**config.mk**
```make
export PLATFORM = ihp-sg13g2
export DESIGN_NAME = fir_sample_feeder
export DESIGN_NICKNAME = d
export VERILOG_FILES = /design/src/rtl/fir_pkg.sv /design/src/rtl/sync_fifo.sv /design/src/rtl/fir_sample_feeder.sv
export SDC_FILE = /design/constraint.sdc
export NUM_CORES = 1
export LEC_CHECK = 0
export BUFFER_PORTS_ARGS = -buffer_cell sg13g2_buf_2
export CAP_MARGIN = 25
export CORE_MARGIN = 22
export CORE_UTILIZATION = 40
export DETAILED_ROUTE_END_ITERATION = 16
export SKIP_CTS_REPAIR_TIMING = 1
export SLEW_MARGIN = 10
export SYNTH_ARGS = -nofsm -noshare
export SYNTH_HDL_FRONTEND = slang
export SYNTH_SLANG_ARGS = --single-unit
export TNS_END_PERCENT = 50
```
**constraint.sdc**
```tcl
create_clock -name clk -period 1.7 [get_ports clk]
set_clock_uncertainty 0.05 [all_clocks]
set_input_delay 0.085 -clock clk [delete_from_list [all_inputs] [get_ports clk]]
set_output_delay 0.085 -clock clk [all_outputs]
set_load 0.02 [all_outputs]
```
**src/rtl/fir_pkg.sv**
```systemverilog
// Shared types for the FIR sample feeder: fp32 sample word, feeder FSM states
// and the {last, data} entry stored in the sample FIFO.
// Pure declarations; no logic, no latency, no flow control.
package fir_pkg;

    typedef logic [31:0] fp32_t;

    localparam fp32_t FP32_ZERO = 32'h0;

    typedef enum logic [1:0] {
        PRIME,
        STREAM,
        PAD,
        DONE
    } feeder_state_t;

    typedef struct packed {
        logic  last;
        fp32_t data;
    } fir_sample_t;

endpackage

```
**src/rtl/sync_fifo.sv**
```systemverilog
// Generic synchronous FIFO, power-of-two DEPTH, head word visible combinationally.
// Latency: a pushed word is visible at o_head_dat on the cycle after the push edge.
// Backpressure: pushes while full and pops while empty are ignored; o_full gates the producer.
// Ports: clk/rst (sync, active-high), i_push/i_push_dat write side,
//        i_pop/o_head_dat read side, o_full/o_empty/o_count occupancy.
module sync_fifo #(
    parameter int WIDTH = 33,
    parameter int DEPTH = 16,
    localparam int AW   = $clog2(DEPTH)
) (
    input  logic             clk,
    input  logic             rst,
    input  logic             i_push,
    input  logic [WIDTH-1:0] i_push_dat,
    input  logic             i_pop,
    output logic [WIDTH-1:0] o_head_dat,
    output logic             o_full,
    output logic             o_empty,
    output logic [AW:0]      o_count
);

    logic [WIDTH-1:0] r_mem [DEPTH];
    logic [AW-1:0]    r_wr_ptr;
    logic [AW-1:0]    r_rd_ptr;
    logic [AW:0]      r_count;
    logic             w_do_push;
    logic             w_do_pop;

    assign o_full     = (r_count == (AW+1)'(DEPTH));
    assign o_empty    = (r_count == '0);
    assign o_count    = r_count;
    assign o_head_dat = r_mem[r_rd_ptr];
    assign w_do_push  = i_push & ~o_full;
    assign w_do_pop   = i_pop & ~o_empty;

    // Storage carries no reset; only the pointers and count define validity.
    always_ff @(posedge clk) begin
        if (w_do_push) begin
            r_mem[r_wr_ptr] <= i_push_dat;
        end
    end

    always_ff @(posedge clk) begin
        if (rst) begin
            r_wr_ptr <= '0;
            r_rd_ptr <= '0;
            r_count  <= '0;
        end else begin
            if (w_do_push) r_wr_ptr <= r_wr_ptr + 1'b1;
            if (w_do_pop)  r_rd_ptr <= r_rd_ptr + 1'b1;
            case ({w_do_push, w_do_pop})
                2'b10:   r_count <= r_count + 1'b1;
                2'b01:   r_count <= r_count - 1'b1;
                default: r_count <= r_count;
            endcase
        end
    end

endmodule

```
**src/rtl/fir_sample_feeder.sv**
```systemverilog
// Feeds buffered fp32 samples to the FIR one at a time, advancing on each rising fir_next.
// Latency: new sample on fir_in one cycle after the request edge; first sample primed without a request.
// Backpressure: s_ready drops when the FIFO is full; an empty FIFO at a request yields +0.0 and counts an underrun.
// Ports: clk/rst (sync, active-high); s_valid/s_ready/s_data/s_last upstream stream;
//        fir_next request in, fir_in/fir_stop sample out; fill_level, underrun_cnt, done status.
// Build option: define FEEDER_ZERO_PAD_EN to append NTAPS-1 zero samples after the last real one.
module fir_sample_feeder
    import fir_pkg::*;
#(
    parameter int DEPTH       = 16,
    parameter int MAX_SAMPLES = 145,
    parameter int NTAPS       = 146,
    localparam int CW         = $clog2(DEPTH) + 1
) (
    input  logic          clk,
    input  logic          rst,
    input  logic          s_valid,
    output logic          s_ready,
    input  logic [31:0]   s_data,
    input  logic          s_last,
    input  logic          fir_next,
    output logic [31:0]   fir_in,
    output logic          fir_stop,
    output logic [CW-1:0] fill_level,
    output logic [15:0]   underrun_cnt,
    output logic          done
);

    if (DEPTH < 2 || (DEPTH & (DEPTH - 1)) != 0) begin : g_bad_depth
        $error("fir_sample_feeder: DEPTH must be a power of two >= 2");
    end
    if (MAX_SAMPLES < 1 || MAX_SAMPLES > 256) begin : g_bad_max
        $error("fir_sample_feeder: MAX_SAMPLES must be 1..256");
    end
    if (NTAPS < 2) begin : g_bad_ntaps
        $error("fir_sample_feeder: NTAPS must be >= 2");
    end

    localparam logic [7:0] CAP_IDX = 8'(MAX_SAMPLES - 1);

    feeder_state_t r_state, w_state_nxt;
    fp32_t         r_fir_in, w_fir_in_nxt;
    logic          r_fir_stop, w_fir_stop_nxt;
    logic [7:0]    r_count, w_count_nxt;
    logic [15:0]   r_underrun_cnt, w_underrun_nxt;
    logic          r_next_q;
    logic          w_req;
    logic          w_pop;
    logic          w_full;
    logic          w_empty;
    fir_sample_t   w_head;

`ifdef FEEDER_ZERO_PAD_EN
    localparam int PW = $clog2(NTAPS) + 1;
    localparam logic [PW-1:0] PAD_LAST = PW'(NTAPS - 1);
    logic [PW-1:0] r_pad_cnt, w_pad_cnt_nxt;
`endif

    sync_fifo #(
        .WIDTH ($bits(fir_sample_t)),
        .DEPTH (DEPTH)
    ) u_fifo (
        .clk        (clk),
        .rst        (rst),
        .i_push     (s_valid & s_ready),
        .i_push_dat ({s_last, s_data}),
        .i_pop      (w_pop),
        .o_head_dat (w_head),
        .o_full     (w_full),
        .o_empty    (w_empty),
        .o_count    (fill_level)
    );

    // r_next_q resets to 1 so a FIR holding next high out of reset is not a request.
    assign w_req        = fir_next & ~r_next_q;
    assign s_ready      = ~rst & ~w_full;
    assign fir_in       = r_fir_in;
    assign fir_stop     = r_fir_stop;
    assign underrun_cnt = r_underrun_cnt;
    assign done         = (r_state == DONE);

    always_ff @(posedge clk) begin
        if (rst) begin
            r_state <= PRIME;
        end else begin
            r_state <= w_state_nxt;
        end
    end

    always_ff @(posedge clk) begin
        if (rst) begin
            r_next_q       <= 1'b1;
            r_fir_in       <= FP32_ZERO;
            r_fir_stop     <= 1'b0;
            r_count        <= '0;
            r_underrun_cnt <= '0;
`ifdef FEEDER_ZERO_PAD_EN
            r_pad_cnt      <= '0;
`endif
        end else begin
            r_next_q       <= fir_next;
            r_fir_in       <= w_fir_in_nxt;
            r_fir_stop     <= w_fir_stop_nxt;
            r_count        <= w_count_nxt;
            r_underrun_cnt <= w_underrun_nxt;
`ifdef FEEDER_ZERO_PAD_EN
            r_pad_cnt      <= w_pad_cnt_nxt;
`endif
        end
    end

    always_comb begin
        w_state_nxt    = r_state;
        w_fir_in_nxt   = r_fir_in;
        w_fir_stop_nxt = r_fir_stop;
        w_count_nxt    = r_count;
        w_underrun_nxt = r_underrun_cnt;
        w_pop          = 1'b0;
`ifdef FEEDER_ZERO_PAD_EN
        w_pad_cnt_nxt  = r_pad_cnt;
`endif
        case (r_state)
            // Requests are ignored here; the first sample is loaded as soon as one exists.
            PRIME: begin
                if (!w_empty) begin
                    w_pop          = 1'b1;
                    w_fir_in_nxt   = w_head.data;
                    w_fir_stop_nxt = w_head.last | (r_count == CAP_IDX);
                    w_count_nxt    = r_count + 1'b1;
                    w_state_nxt    = STREAM;
                end
            end
            STREAM: begin
                if (w_req) begin
                    if (r_fir_stop) begin
                        w_fir_in_nxt   = FP32_ZERO;
`ifdef FEEDER_ZERO_PAD_EN
                        w_state_nxt    = PAD;
                        w_pad_cnt_nxt  = PW'(1);
                        w_fir_stop_nxt = (PAD_LAST == PW'(1));
`else
                        w_state_nxt    = DONE;
                        w_fir_stop_nxt = 1'b1;
`endif
                    end else if (!w_empty) begin
                        w_pop          = 1'b1;
                        w_fir_in_nxt   = w_head.data;
                        w_fir_stop_nxt = w_head.last | (r_count == CAP_IDX);
                        w_count_nxt    = r_count + 1'b1;
                    end else begin
                        // Underrun: the FIR still gets a sample slot, filled with +0.0.
                        w_fir_in_nxt   = FP32_ZERO;
                        w_fir_stop_nxt = 1'b0;
                        w_count_nxt    = r_count + 1'b1;
                        if (r_underrun_cnt != 16'hFFFF) begin
                            w_underrun_nxt = r_underrun_cnt + 1'b1;
                        end
                    end
                end
            end
`ifdef FEEDER_ZERO_PAD_EN
            PAD: begin
                if (w_req) begin
                    w_fir_in_nxt = FP32_ZERO;
                    if (r_fir_stop) begin
                        w_state_nxt    = DONE;
                        w_fir_stop_nxt = 1'b1;
                    end else begin
                        w_pad_cnt_nxt  = r_pad_cnt + 1'b1;
                        w_fir_stop_nxt = (r_pad_cnt + 1'b1 == PAD_LAST);
                    end
                end
            end
`endif
            DONE: begin
                w_fir_in_nxt   = FP32_ZERO;
                w_fir_stop_nxt = 1'b1;
            end
            default: begin
                w_state_nxt = PRIME;
            end
        endcase
    end

endmodule

```
Yosys cells after proc, flatten, opt, wreduce, memory -nomap -nowiden
Memory sizes are Yosys's and may differ from the RTL's. A register that Yosys moved wholly into a read port is not among the register bits.
Cells that the tools add are included.
{ "word_totals": {"elab_cells": 75, "ram_bits": 528, "output_inout_bits": 56, "ff_bits": 73, "mem_count": 1} }
{ "memory_table": {"columns": ["memory", "words", "word_bits", "rd", "rd_clocked_by_memory_dff", "write_ports", "line", "text"], "rows": [
  ["u_fifo.r_mem", 16, 33, 1, 1, 1, "sync_fifo.sv:22", "logic [WIDTH-1:0] r_mem [DEPTH];"]
]} }
{ "classes": {"reduce_logical": 9, "add_sub_neg": 6, "bitwise": 12, "n_mux": 27, "eq_ne": 11} }
{ "op_table": {"columns": ["operator", "n"], "rows": [
  ["2-to-1 mux 32 bit", 4],
  ["one-hot mux 32 bit (3 select lines)", 1],
  ["2-to-1 mux 8 bit", 3],
  ["adder 16 x 1 -> 16 bit (second input constant)", 1],
  ["inequality test 16 bit (second input constant)", 1],
  ["one-hot mux 8 bit (2 select lines)", 1],
  ["one-hot mux 5 bit (2 select lines)", 1],
  ["2-to-1 mux 1 bit", 9],
  ["adder 4 x 1 -> 4 bit (second input constant)", 2],
  ["adder 8 x 1 -> 8 bit (second input constant)", 1],
  ["== test 8 bit (second input constant)", 1],
  ["2-to-1 mux 4 bit", 2],
  ["inequality test 2 bit (second input constant)", 4],
  ["AND reduction 4 bit", 2],
  ["2-to-1 mux 2 bit", 3],
  ["inverter 1 bit", 6],
  ["one-hot mux 2 bit (3 select lines)", 1],
  ["adder 5 x 1 -> 5 bit (second input constant)", 1],
  ["AND 1 bit", 5],
  ["== test 5 bit (second input constant)", 1],
  ["zero test 5 bit", 1],
  ["AND reduction 5 bit", 1],
  ["subtractor 5 x 1 -> 5 bit (second input constant)", 1],
  ["== test 2 x 1 -> 1 bit (second input constant)", 2],
  ["other kinds (8)", 10]
]} }

Longest topological paths before layout
{ "depth": {"ltp_word": 8, "ltp_mapped": 11} }

By module
Synthesis repeated with hierarchy kept, for this count alone.
{ "hier_totals": {"cells_unflattened": 1874, "area_unflattened_um2": 52826.1} }
{ "modules_own_cells": {"columns": ["module", "seq_area_each_um2", "instances", "cells_each", "area_per_inst_um2"], "rows": [
  ["sync_fifo", 26698.9, 1, 1603, 47870.4],
  ["fir_sample_feeder", 2939.3, 1, 271, 4955.7]
]} }

Least setup slack after synthesis
No wires, ideal clock.
{ "synth_path": {"path_kind": "register to register", "start": "register u_fifo.r_count[0] (netlist: u_fifo.o_count[0])", "end": "memory u_fifo.r_mem[6][10]", "synth_period_minus_slack_ps": 1590, "t_required_ps": 1528, "t_arrival_ps": 1417, "path_stages_with_launch": 12, "path_slack_ps": 110, "cell_sequence": "dfrbpq_1 buf_16 or4_2 o21ai_1 buf_2 inv_1 nand4_1 buf_2 nor3_1 buf_4 buf_8 mux2_1"} }
{ "synth_between": {"elab_chain_len": 7} }
{ "synth_lines": {"columns": ["item", "line", "text"], "rows": [
  ["start: declaration", "sync_fifo.sv:25", "logic [AW:0] r_count;"],
  ["start signal: assignment", "sync_fifo.sv:52", "2'b10: r_count <= r_count + 1'b1;"],
  ["start signal: assignment", "sync_fifo.sv:53", "2'b01: r_count <= r_count - 1'b1;"],
  ["start signal: assignment", "sync_fifo.sv:54", "default: r_count <= r_count;"],
  ["== test 5 bit", "sync_fifo.sv:29", "assign o_full = (r_count == (AW+1)'(DEPTH));"],
  ["inverter 1 bit", "fir_sample_feeder.sv:76", "assign s_ready = ~rst & ~w_full;"],
  ["AND 1 bit", "fir_sample_feeder.sv:76", null],
  ["net s_ready", "fir_sample_feeder.sv:18", "output logic s_ready,"],
  ["AND 1 bit", "fir_sample_feeder.sv:65", ".i_push (s_valid & s_ready),"],
  ["AND 1 bit", "sync_fifo.sv:33", "assign w_do_push = i_push & ~o_full;"],
  ["2-to-1 mux 1 bit", "sync_fifo.sv:38", "if (w_do_push) begin"],
  ["2-to-1 mux 1 bit (not written as such)", "sync_fifo.sv:39", "r_mem[r_wr_ptr] <= i_push_dat;"],
  ["end: declaration", "sync_fifo.sv:22", null]
]} }
The timed path passes the listed nets, and every way through them passes these cells.

Final worst setup path
{ "layout_path": {"start": "register u_fifo.r_count[0] (netlist: u_fifo.o_count[0])", "end": "memory u_fifo.r_mem[2][3]"} }
{ "layout_between": {"elab_chain_len": 7} }
{ "layout_lines": {"columns": ["item", "line"], "rows": [
  ["== test 5 bit (*)", "sync_fifo.sv:29"],
  ["inverter 1 bit (*)", "sync_fifo.sv:33, fir_sample_feeder.sv:76"],
  ["AND 1 bit", "fir_sample_feeder.sv:76"],
  ["AND 1 bit", "fir_sample_feeder.sv:65"],
  ["AND 1 bit (*)", "sync_fifo.sv:33"],
  ["2-to-1 mux 1 bit (*)", "sync_fifo.sv:38"],
  ["2-to-1 mux 1 bit (not written as such) (*)", "sync_fifo.sv:39"]
]} }
Mark *: on every way between the ends. The rest lies on a longest branch, timed or not.

==> run metrics <==
setup slack after layout=approximately 0.053 ns; Final Slew Violations=0; top_reg_cell synth=dfrbpq_1; Internal Power=31.46 mW; Crit-path slowest cell=dfrbpq_1; Hold Path Class=in2reg; Worst-Margin Slew=0.4286 ns; FF-to-FF setup slack=0.05 ns; LEAKAGE=approximately 4400 nW; Area contributors post-synth=dfrbpq_1, mux2_1, mux4_1; port buffer count=92; sequential power share=55.0%; Fillers=6636; Clock transition at path regs=0.02 ns; die area=0.1596 sq mm; All-Layer GR Usage=7.904%; Switching Fraction=18.48%; num rows=93; antenna viol nets, final=0; pins over their fanout limit=1; fmax=about 0.6 GHz; vias=16734; register area share after synthesis=58.62%; Clk Latency, worst-skew pair=0.36 ns; Avg Cell Area, Syn=26.09 sq um; Synth area leader=dfrbpq_1; Required @ worst endpoint=1.89 ns; combinational power share=12.4%; Final Hold Fails=0; Routed WL=around 97 mm; Post-Syn Instances=1938; Initial Util=40.50%; RSZ-0062 raised after global routing=yes; clock share of power=about 33%; GRT overflow=0; # diodes=0; Post-Syn Area=0.05057 sq mm; fin crit period=1.647 ns; vias in the first global route=~18000; num ports=between 90 and 100; share of cells above drive strength 1=approximately 13%; crit-path max FO=8; Crit Path Category=reg2reg; DR WL/cell=between 30 and 40 microns; root buffer cell=buf_16; failing checks=fanout limit; largest net degree at the start of global routing=17; pwr dens=624.5 mW/mm^2; first-pass GRT wire length=between 100 and 150 mm; Max IR drop VDD=approximately 27000 uV; Iter 0 DRT Violations=653; Placer Congestion=slightly below 0.5; Die X=399.5 microns; crit-path cells=or4_2 -> o21ai_1 -> buf_2 -> inv_1 -> buf_1 -> nand4_1 -> buf_4 -> nor3_2 -> buf_8 -> buf_8 -> buf_2 -> mux2_1; status=finished, violations left; Yosys top cell area share=58.62%; max-cap viol count=0; data arrival time of the critical path=roughly 1.8 ns; TritonCTS clock tree=built; Max Root-Sink Buffers=3; startpoint types=flip-flop; Clock Sink Count=around 600; slowest stage delay, CP=0.18 ns; fin nets=2864; Tapcells=0; drt pass-1 iters=5; Synth Warn #=1; Die Ht=approximately 400 microns; Setup crit end kind=flip-flop; register bit total from synthesis=approximately 610; Place WS=-0.05877 ns; Core ar.=0.1249 sq mm; H-tree depth=4; drt drc=0; Vias/cell=roughly 6; Final setup viols=0; antenna violations before repair=0; relative slew slack=82.91%; Psw=approximately 7.1 mW; total CTS buffers=93; HPWL Detailed=71.99 mm; unique cell type count in the Yosys netlist=38; setup TNS=0 ns; Syn-to-layout area delta=22.23%; final worst-path cycle share=a little over nine tenths
-- state kept, by name, summed over array words and instances (netlist names), named ones only --
register	flops
fir_in	32
underrun_cnt	16
r_next_q	1
r_state	2
u_fifo.r_wr_ptr	4
r_count	8
u_fifo.o_count	5
u_fifo.r_mem	528
u_fifo.r_rd_ptr	4
fir_stop	1
-- power by group through the flow --
stage	Clock, mW	Sequential, mW	Combinational, mW
after global routing	13.2	21.3	5.22
after floorplan	0	21.4	3.20
after global placement	0	21.4	4.69
after CTS	12.7	21.3	4.74
after detailed placement	0	21.4	4.71
final	12.6	21.2	4.77
-- per-layer routing --
metal   GRT usage, %  wire length [microns]  up-vias
Metal1             -                      -     8768
Metal4        0.1212                   1621        2
Metal2         18.47                  50040     7759
Metal5             0                      5        -
Metal3         13.49                  45650      205
-- cell families after synthesis --
kind of cell              share of synthesized area, %
and+or+nand+nor                                  4.220
DFF                                              58.62
AOI/OAI and AO/OA                                2.518
muxes                                            29.28
xor gates and xnor gates                        0.4306
buffers and inverters                            4.916
other                                          0.01435
-- final timing paths --
kind	startpoint	end	cells after the start
hold / removal	s_last	u_fifo.r_mem[2][32]$_DFFE_PP_	3
hold reg to reg	fir_in[19]$_SDFFE_PP0P_	fir_in[19]$_SDFFE_PP0P_	2
setup / recovery	u_fifo.o_count[0]$_SDFFE_PP0P_	u_fifo.r_mem[2][3]$_DFFE_PP_	12
setup reg to reg	u_fifo.o_count[0]$_SDFFE_PP0P_	u_fifo.r_mem[2][3]$_DFFE_PP_	12
-- critical path, delay by kind of cell, from the launching register on --
kind            cells  cell delay [ns]
buf+inv             7             0.71
simple gates        3             0.39
flops               1             0.18
mux                 1             0.17
compound gates      1             0.06
-- synth_stat cells, types with 15 or more instances --
cell and instances:
mux2_1 541, buf_8 16, nand2_1 84, nor2b_1 22, buf_2 49, mux4_1 131, dfrbpq_1 605, buf_4 22
buf_1 145, nand3_1 22, a21oi_1 15, nor2_1 46, a22oi_1 61, o21ai_1 42, inv_1 44, nor3_1 16
-- cells in the final DEF (no fill, tap or decap), types with 42 or more instances in the layout --
cell type and instances:
buf_2 158, o21ai_1 42, a22oi_1 61, buf_16 97, mux2_1 541, nand2_1 84
tiehi 605, mux4_1 131, nor2_1 44, buf_1 144, dfrbpq_1 605, inv_1 44
buf_4 52
-- per-stage QoR --
stage / utilization (%) / instance area [sq um] / power (mW) / cells / hold WS [ns]
after global placement: 45.34 / 56620 / 26.07 / 2686 / 0.2097
after floorplan: - / 54950 / 24.59 / 2542 / 0.1402
after detailed placement: 45.34 / 56620 / 26.12 / 2686 / 0.2131
final: 49.50 / 61800 / 38.59 / 2830 / 0.08592
after CTS: 48.88 / 61040 / 38.69 / 2784 / -0.2052
after global routing: 49.50 / 61800 / 39.77 / 2830 / 0.03263
-- final cells by class --
type | instances | area (sq um) | share of cell area, %
clock buffer | 98 | 4424 | 7.157
inverter | 45 | 246.8 | 0.3993
multi-input combinational | 1054 | 18470 | 29.88
sequential | 605 | 29640 | 47.96
tie | 605 | 4391 | 7.104
timing repair buffer | 423 | 4636 | 7.501
(Power assumes the default switching activity.)
